$ cat src/rtl/rom_loader_if.sv
// Byte-stream / memory-write bundle for the ROM loader.
// The slave side is the loader itself. The master side is the byte source and
// the memory/CPU observer.
interface rom_loader_if #(
    parameter int ADDR_WIDTH = 11,
    parameter int DATA_WIDTH = 8
);
    logic [DATA_WIDTH-1:0] rx_data;
    logic                  rx_valid;
    logic                  rx_ready;
    logic [ADDR_WIDTH-1:0] mem_address;
    logic [DATA_WIDTH-1:0] mem_data_out;
    logic                  mem_write_enable;
    logic                  busy;
    logic                  done;
    logic                  error;

    modport slave (
        input  rx_data, rx_valid,
        output rx_ready, mem_address, mem_data_out, mem_write_enable,
        output busy, done, error
    );

    modport master (
        output rx_data, rx_valid,
        input  rx_ready, mem_address, mem_data_out, mem_write_enable,
        input  busy, done, error
    );
endinterface

$ cat src/rtl/rom_loader.sv
// Framed byte-stream loader for the 2048x8 program RAM.
// Frame: SYNC, addr_lo, addr_hi, len_lo, len_hi, len data bytes, checksum.
// Each data byte takes a DATA cycle followed by a one-cycle WRITE strobe.
// The CPU is held halted through busy while a frame is in progress.
module rom_loader #(
    parameter int         ADDR_WIDTH = 11,
    parameter int         DATA_WIDTH = 8,
    parameter logic [7:0] SYNC_BYTE  = 8'hA5
) (
    input  logic       clk,
    input  logic       reset,
    rom_loader_if.slave bus
);
    typedef enum logic [3:0] {
        S_IDLE,
        S_ADDR_LO,
        S_ADDR_HI,
        S_LEN_LO,
        S_LEN_HI,
        S_DATA,
        S_WRITE,
        S_CHECKSUM,
        S_DONE
    } state_t;

    state_t                state, state_next;
    logic                  accept;
    logic                  len_zero;
    logic [15:0]           addr_wide;
    logic [15:0]           count;
    logic [DATA_WIDTH-1:0] sum;
    logic [ADDR_WIDTH-1:0] addr_q;
    logic [DATA_WIDTH-1:0] data_q;
    logic                  ready_q;
    logic                  we_q;
    logic                  busy_q;
    logic                  done_q;
    logic                  error_q;

    // Checksum accumulation: plain 8-bit sum, wrapping mod 256.
    function automatic logic [DATA_WIDTH-1:0] sum_add(
        input logic [DATA_WIDTH-1:0] acc,
        input logic [DATA_WIDTH-1:0] val
    );
        return acc + val;
    endfunction

    assign accept    = bus.rx_valid && ready_q;
    assign len_zero  = ({bus.rx_data, count[7:0]} == 16'd0);
    // The high address byte is merged with the already-latched low byte.
    // Bits at or above ADDR_WIDTH are dropped by the slice at the point of use.
    assign addr_wide = (state == S_ADDR_HI) ? {bus.rx_data, addr_q[7:0]}
                                            : {8'h00, bus.rx_data};

    assign bus.rx_ready         = ready_q;
    assign bus.mem_address      = addr_q;
    assign bus.mem_data_out     = data_q;
    assign bus.mem_write_enable = we_q;
    assign bus.busy             = busy_q;
    assign bus.done             = done_q;
    assign bus.error            = error_q;

    // State register.
    always_ff @(posedge clk or negedge reset) begin
        if (!reset) state <= S_IDLE;
        else        state <= state_next;
    end

    // Next-state logic: byte-consuming states advance only on an accepted byte.
    always_comb begin
        state_next = state;
        case (state)
            S_IDLE:     if (accept && bus.rx_data == SYNC_BYTE) state_next = S_ADDR_LO;
            S_ADDR_LO:  if (accept) state_next = S_ADDR_HI;
            S_ADDR_HI:  if (accept) state_next = S_LEN_LO;
            S_LEN_LO:   if (accept) state_next = S_LEN_HI;
            S_LEN_HI:   if (accept) state_next = len_zero ? S_CHECKSUM : S_DATA;
            S_DATA:     if (accept) state_next = S_WRITE;
            S_WRITE:    state_next = (count == 16'd1) ? S_CHECKSUM : S_DATA;
            S_CHECKSUM: if (accept) state_next = S_DONE;
            S_DONE:     state_next = S_IDLE;
            default:    state_next = S_IDLE;
        endcase
    end

    // Control outputs are registered from the next state so they line up with it.
    always_ff @(posedge clk or negedge reset) begin
        if (!reset) begin
            ready_q <= 1'b1;
            we_q    <= 1'b0;
            busy_q  <= 1'b0;
            done_q  <= 1'b0;
        end else begin
            ready_q <= !(state_next == S_WRITE || state_next == S_DONE);
            we_q    <= (state_next == S_WRITE);
            busy_q  <= (state_next != S_IDLE);
            done_q  <= (state_next == S_DONE);
        end
    end

    // Address, data, length and checksum bookkeeping.
    // error is sticky until the next sync byte is accepted.
    always_ff @(posedge clk or negedge reset) begin
        if (!reset) begin
            addr_q  <= '0;
            data_q  <= '0;
            count   <= '0;
            sum     <= '0;
            error_q <= 1'b0;
        end else begin
            case (state)
                S_IDLE: begin
                    if (accept && bus.rx_data == SYNC_BYTE) begin
                        sum     <= '0;
                        error_q <= 1'b0;
                    end
                end
                S_ADDR_LO, S_ADDR_HI: begin
                    if (accept) addr_q <= addr_wide[ADDR_WIDTH-1:0];
                end
                S_LEN_LO: begin
                    if (accept) count[7:0] <= bus.rx_data;
                end
                S_LEN_HI: begin
                    if (accept) count[15:8] <= bus.rx_data;
                end
                S_DATA: begin
                    if (accept) begin
                        data_q <= bus.rx_data;
                        sum    <= sum_add(sum, bus.rx_data);
                    end
                end
                S_WRITE: begin
                    addr_q <= addr_q + ADDR_WIDTH'(1);
                    count  <= count - 16'd1;
                end
                S_CHECKSUM: begin
                    if (accept && bus.rx_data != sum) error_q <= 1'b1;
                end
                default: ;
            endcase
        end
    end
endmodule

$ cat src/flat_wrapper.sv
// flat-port wrapper written by rule: the top's interface ports become plain ports
module rom_loader_flat 
#(
    parameter int         ADDR_WIDTH = 11,
    parameter int         DATA_WIDTH = 8,
    parameter logic [7:0] SYNC_BYTE  = 8'hA5
)
  (clk, reset, bus_rx_data, bus_rx_valid, bus_rx_ready, bus_mem_address, bus_mem_data_out, bus_mem_write_enable, bus_busy, bus_done, bus_error);
  rom_loader_if #(.ADDR_WIDTH(ADDR_WIDTH), .DATA_WIDTH(DATA_WIDTH)) bus_i ();
  input  logic clk;
  input  logic reset;
  input wire logic [$bits(bus_i.rx_data)-1:0] bus_rx_data;
  input wire logic [$bits(bus_i.rx_valid)-1:0] bus_rx_valid;
  output wire logic [$bits(bus_i.rx_ready)-1:0] bus_rx_ready;
  output wire logic [$bits(bus_i.mem_address)-1:0] bus_mem_address;
  output wire logic [$bits(bus_i.mem_data_out)-1:0] bus_mem_data_out;
  output wire logic [$bits(bus_i.mem_write_enable)-1:0] bus_mem_write_enable;
  output wire logic [$bits(bus_i.busy)-1:0] bus_busy;
  output wire logic [$bits(bus_i.done)-1:0] bus_done;
  output wire logic [$bits(bus_i.error)-1:0] bus_error;
  assign bus_i.rx_data = bus_rx_data;
  assign bus_i.rx_valid = bus_rx_valid;
  assign bus_rx_ready = bus_i.rx_ready;
  assign bus_mem_address = bus_i.mem_address;
  assign bus_mem_data_out = bus_i.mem_data_out;
  assign bus_mem_write_enable = bus_i.mem_write_enable;
  assign bus_busy = bus_i.busy;
  assign bus_done = bus_i.done;
  assign bus_error = bus_i.error;
  rom_loader #(.ADDR_WIDTH(ADDR_WIDTH), .DATA_WIDTH(DATA_WIDTH), .SYNC_BYTE(SYNC_BYTE)) u_core (.clk(clk), .reset(reset), .bus(bus_i));
endmodule
$ cat config.mk
export PLATFORM = ihp-sg13g2
export DESIGN_NAME = rom_loader_flat
export DESIGN_NICKNAME = d
export VERILOG_FILES = /design/src/rtl/rom_loader_if.sv /design/src/rtl/rom_loader.sv /design/src/flat_wrapper.sv
export SDC_FILE = /design/constraint.sdc
export NUM_CORES = 1
export LEC_CHECK = 0
export BUFFER_PORTS_ARGS = -buffer_cell sg13g2_buf_2
export CORE_UTILIZATION = 61
export CTS_BUF_LIST = sg13g2_buf_8
export DETAILED_ROUTE_END_ITERATION = 16
export HOLD_SLACK_MARGIN = 0.02
export MAX_ROUTING_LAYER = Metal4
export PLACE_DENSITY = 0.85
export SETUP_SLACK_MARGIN = 0.5
export SKIP_LAST_GASP = 1
export SYNTH_ARGS = -nofsm -noshare
export SYNTH_HDL_FRONTEND = slang
export SYNTH_SLANG_ARGS = --single-unit
$ cat constraint.sdc
create_clock -name clk -period 1.7 [get_ports clk]
set_input_delay 0.34 -clock clk [delete_from_list [all_inputs] [get_ports clk]]
set_output_delay 0.34 -clock clk [all_outputs]
set_load 0.01 [all_outputs]
* Word-level counts from Yosys, hierarchy flattened
Index checks and enable logic that the tools add are counted.
Widths: inputs -> output; s select.
** Word-level totals
- Register bits :: 52
- Input port bits :: 11
- Output and inout port bits :: 24
** Operators by class
- Add/sub/neg operators :: 3
- Equal/unequal tests :: 19
- Mux-type cells :: 22
- Reduce and logical (&&, ||, !) cells :: 21
** Operators by type and width (number)
- $pmux 8 s2 :: 3
- $pmux 4 s8 :: 1
- $mux 4 :: 7
- $mux 8 :: 3
- $mux 11 :: 2
- $pmux 11 s2 :: 1
- $eq 4x3->1 const B :: 5
- $eq 16x1->1 const B :: 1
- $logic_not 16->1 :: 1
- $sub 16x1->16 const B :: 1
- $ne 2x1->1 const B :: 6
- $add 11x1->11 const B :: 1
- $reduce_bool 2->1 :: 5
- $reduce_and 3->1 :: 3
- $add 8x8->8 :: 1
- $eq 4x2->1 const B :: 2
- $eq 8x8->1 const B :: 1
- $ne 8x8->1 :: 1
- $reduce_and 2->1 :: 4
- $eq 4x1->1 const B :: 1
- $eq 4x4->1 const B :: 1
- $logic_not 4->1 :: 1
- $mux 2 :: 2
- $reduce_bool 4->1 :: 1
- other kinds (7) :: 10

* Longest topological paths before layout
- Word-level depth :: 7
- Mapped depth :: 8
- Gate-level depth less buffers :: 7

* Least setup slack after synthesis
OpenSTA, ideal clock, no wires.
- Path kind :: input -> register
- Start :: input bus_rx_data[4]
- End :: register u_core.sum[3]
- Setup time :: 0.119 ns
- Arrival time :: 1.274 ns
- Required time :: 1.581 ns
- Setup slack :: 0.307 ns
- Stages on the path :: 8
- Buffers on the path :: 2
- Path through :: buf_8 or4_1 nor4_2 nand3_1 and2_1 buf_4 a21o_1 a21o_1
** Between the ends
- Longest elaborated chain between the ends :: 4
** RTL lines
- start, declared :: line flat_wrapper.sv:12 : input wire logic [$bits(bus_i.rx_data)-1:0] bus_rx_data;
- $eq 8x8->1 :: line rom_loader.sv:113 : if (accept && bus.rx_data == SYNC_BYTE) begin
- $logic_and 1x1->1 :: line rom_loader.sv:113
- $ne 2x1->1 (no line)
- $reduce_and 3->1 (no line)
- end signal, assigned :: line rom_loader.sv:130 : sum <= sum_add(sum, bus.rx_data);
- end, declared :: line rom_loader.sv:31 : logic [DATA_WIDTH-1:0] sum;
Every way passes these cells.
A chain may end at the register's enable or synchronous reset.

* Worst setup path after layout
- Start :: register u_core.count[5]
- End :: register u_core.count[13]
** Between the ends
- Longest elaborated chain between the ends :: 2
** RTL lines
- start, declared :: line rom_loader.sv:30 : logic [15:0] count;
- start signal, assigned :: line rom_loader.sv:122 : if (accept) count[7:0] <= bus.rx_data;
- start signal, assigned :: line rom_loader.sv:135 : count <= count - 16'd1;
- $sub 16x1->16 :: line rom_loader.sv:135
- $pmux 8 s2 :: line rom_loader.sv:111 : case (state)
Every way passes these cells.

==> results.toml <==
[floorplan]
die_w_um = 133
die_area_um2 = 17600
start_util_pct = 63.5
ios = 35
nWellTaps = 0
die_y_um = 133
coreArea_um2 = 9160
rows = 25

[place]
numPortBuffers = 34
gp_congestion = 0.587
dp_hpwl_mm = 9.25

[sta]
maxSlewViolCount = 0
hold_viol = 0
finalSetupViolCount = 0
drv_fanout = 0
fmax_ghz = 0.803
finalCriticalPeriod_ns = 1.25
max_slew_margin_pct = 90.1
skew_ns = 0.00347
finalCritPeriodShare_pct = 73.2
worst_pin_slew_ns = 0.248
whs_ns = 0.286
tns_ns = 0
rsz0062_at_grt = "yes"

[critical_path]
crit_path_start = "u_core.count[5]$_DFFE_PN0P_"
startpoint_type = "register"
critPathRequiredTime_ns = 1.73
worstPathArrival_ns = 1.28
cp_top_family = "simple AND/OR/NAND/NOR gates"
criticalPathCategory = "register to register"
crit_fanout = 3
worstSetupEndpointType = "register"
regToRegStartpoint = "u_core.count[5]$_DFFE_PN0P_"
path_cells = "nor4_2 > buf_1 > nand3_1 > or2_1 > o21ai_1 > a21oi_1 > a221oi_1"
cpMaxStageDelayCell = "dfrbpq_2"
slowest_delay_ns = 0.20
cp_num_buf_inv = 1

[detailed_routing]
drc_errors = 0
dr.pass1.iters = 5
first_iter_violations = 426
antenna_left = 0
routed_wl_mm = 14.4
wl_per_cell_um = 27.6
detail_route.vias_per_cell = 7.09
vias = 3685

[clock_network]
path_clk_slew_ns = 0.03
htreeDepth = 3
cts.path.max_buffers = 2
clkLatencyLatePin_ns = 0.18
clock-sinks = 51
cts_tree = "done"
numCtsBuffers = 9
cts-hold-fix-buffers = 0
root_buffer = "buf_8"

[status]
status = "complete, no violations"

[power_and_ir_drop]
finalPower_uw = 5340
ir_worst_vdd_uv = 6340
switching_power_uw = 1750
combPwrFrac_pct = 36.0
leakage_uw = 0.184
swShare_pct = 32.8
p_per_area_nw_per_um2 = 751
pwr-share-seq_pct = 50.8
p_clk_share_pct = 13.3
internal_power_uw = 3590

[synth]
synth_area_leaders = "dfrbpq_1 (43%), o21ai_1 (8.0%), nand2_1 (6.0%), a21oi_1 (5.3%), a22oi_1 (3.7%)"
ys_top_cells_by_count = "dfrbpq_1 (51), o21ai_1 (51), nand2_1 (48), a21oi_1 (34), inv_1 (28)"
netlist.area_leader.share_pct = 43.0
ys.warnings.count = 1
ys.flop_type = "dfrbpq_1"
seq_area_frac_synth_pct = 43.0
syn_nets = 416
synth_area_um2 = 5820
synth_cells = 405
synth_top_cell_by_area = "dfrbpq_1"
synth_cell_types = 31
avgSynthCellArea_um2 = 14.4
synth_seq_cells = 51

[final_layout]
layout-drive-gt1-share_pct = 23.7
n_antenna_cell = 0
final_nets = 528
syn2layout_area_growth_pct = 22.2

[grt]
antenna_found_initial = 0
grt.overflow.total = 0
grt_max_degree = 9
grt_pass1_vias = 3207
track_usage_pct = 14.1
grt_pass1_wl_mm = 20.4

[min_path]
hold_class = "register to register"
min_from = "u_core.bus.mem_data_out[4]$_DFFE_PN0P_"

[run]
cap_violations = 0
[what timing repair did]
| item | in CTS | in global routing |
|---|---|---|
| setup buffers | 17 | 36 |
| pin swaps | 8 | 23 |
| endpoints found under the setup margin | 46 | 39 |
| cloned | 0 | 0 |
| resized for setup | 23 | 57 |
[cell families (layout without fill, tap and decap cells)]
kind of cell	Yosys count	count (layout)	synth area share (%)
flip-flops	51	51	43.0
AND/OR/NAND/NOR	168	168	26.3
AO/OA/AOI/OAI	127	127	22.1
buffers and inverters	52	167	6.90
XOR/XNOR	7	7	1.75
[power by group through the flow]
stage	combinational, uW	sequential [uW]	clock [uW]
2_1_floorplan	1040	2620	0
3_3_place_gp	1450	2650	0
3_5_place_dp	1510	2660	0
4_1_cts	1620	2670	711
5_1_grt	2090	2760	768
6_report	1920	2710	708
[tightest hold or removal path, stage by stage, from the launching register on]
cell and delay, ns:
dfrbpq_1 0.18, nand2_1 0.04, o21ai_1 0.04
[final timing paths]
path                                                                to  slack [ns]  cells after the start
worst min-delay path            u_core.bus.mem_data_out[4]$_DFFE_PN0P_        0.29                      2
worst min register to register  u_core.bus.mem_data_out[4]$_DFFE_PN0P_        0.29                      2
min in group asynchronous                    u_core.sum[0]$_DFFE_PN0P_        0.48                      2
worst max register to register            u_core.count[13]$_DFFE_PN0P_        0.45                      7
worst max-delay path                      u_core.count[13]$_DFFE_PN0P_        0.45                      7
max in group asynchronous       u_core.bus.mem_data_out[5]$_DFFE_PN0P_        0.83                      3
[routing by layer]
| layer | vias up | routed length [um] | global-route usage, % |
|---|---|---|---|
| Metal1 | 1700 | - | - |
| Metal2 | 1711 | 7210 | 26.9 |
| Metal3 | 274 | 5720 | 14.8 |
| Metal4 | 0 | 1430 | 0.509 |
| Metal5 | - | 0 | - |
[placed cells by master, fill, tap and decap left out, types with 14 or more instances in the layout]
cell type / count
buf_1: 65
o21ai_1: 51
buf_2: 48
nand2_1: 42
dfrbpq_1: 37
a21oi_1: 32
inv_1: 31
nor2_1: 21
a22oi_1: 20
nand3_1: 16
buf_8: 14
dfrbpq_2: 14
[metrics by stage]
stage	util [%]	worst slack, ns	cell area (um^2)	cells
5_1_grt	77.6	0.363	7110	520
4_1_cts	72.8	0.491	6670	484
3_5_place_dp	67.2	0.207	6160	453
6_report	77.6	0.455	7110	520
3_3_place_gp	67.2	0.247	6160	453
2_1_floorplan	-	0.313	5870	405
[flip-flops by register name, indices dropped and copies added, names as in the netlist]
register / flops
u_core.count: 16
u_core.bus.mem_address: 11
u_core.bus.mem_data_out: 8
u_core.sum: 8
u_core.state: 3
u_core.bus.busy: 1
u_core.bus.done: 1
u_core.bus.error: 1
u_core.bus.mem_write_enable: 1
u_core.bus.rx_ready: 1
[cell type report]
class	count	area [um^2]
clock buffer	9	212
clock inverter	5	27.2
fill	362	2060
inverter	29	163
multi-input combinational	302	3040
sequential	51	2520
timing repair buffer	124	1140
No activity file was read; power rests on OpenSTA's default activity.
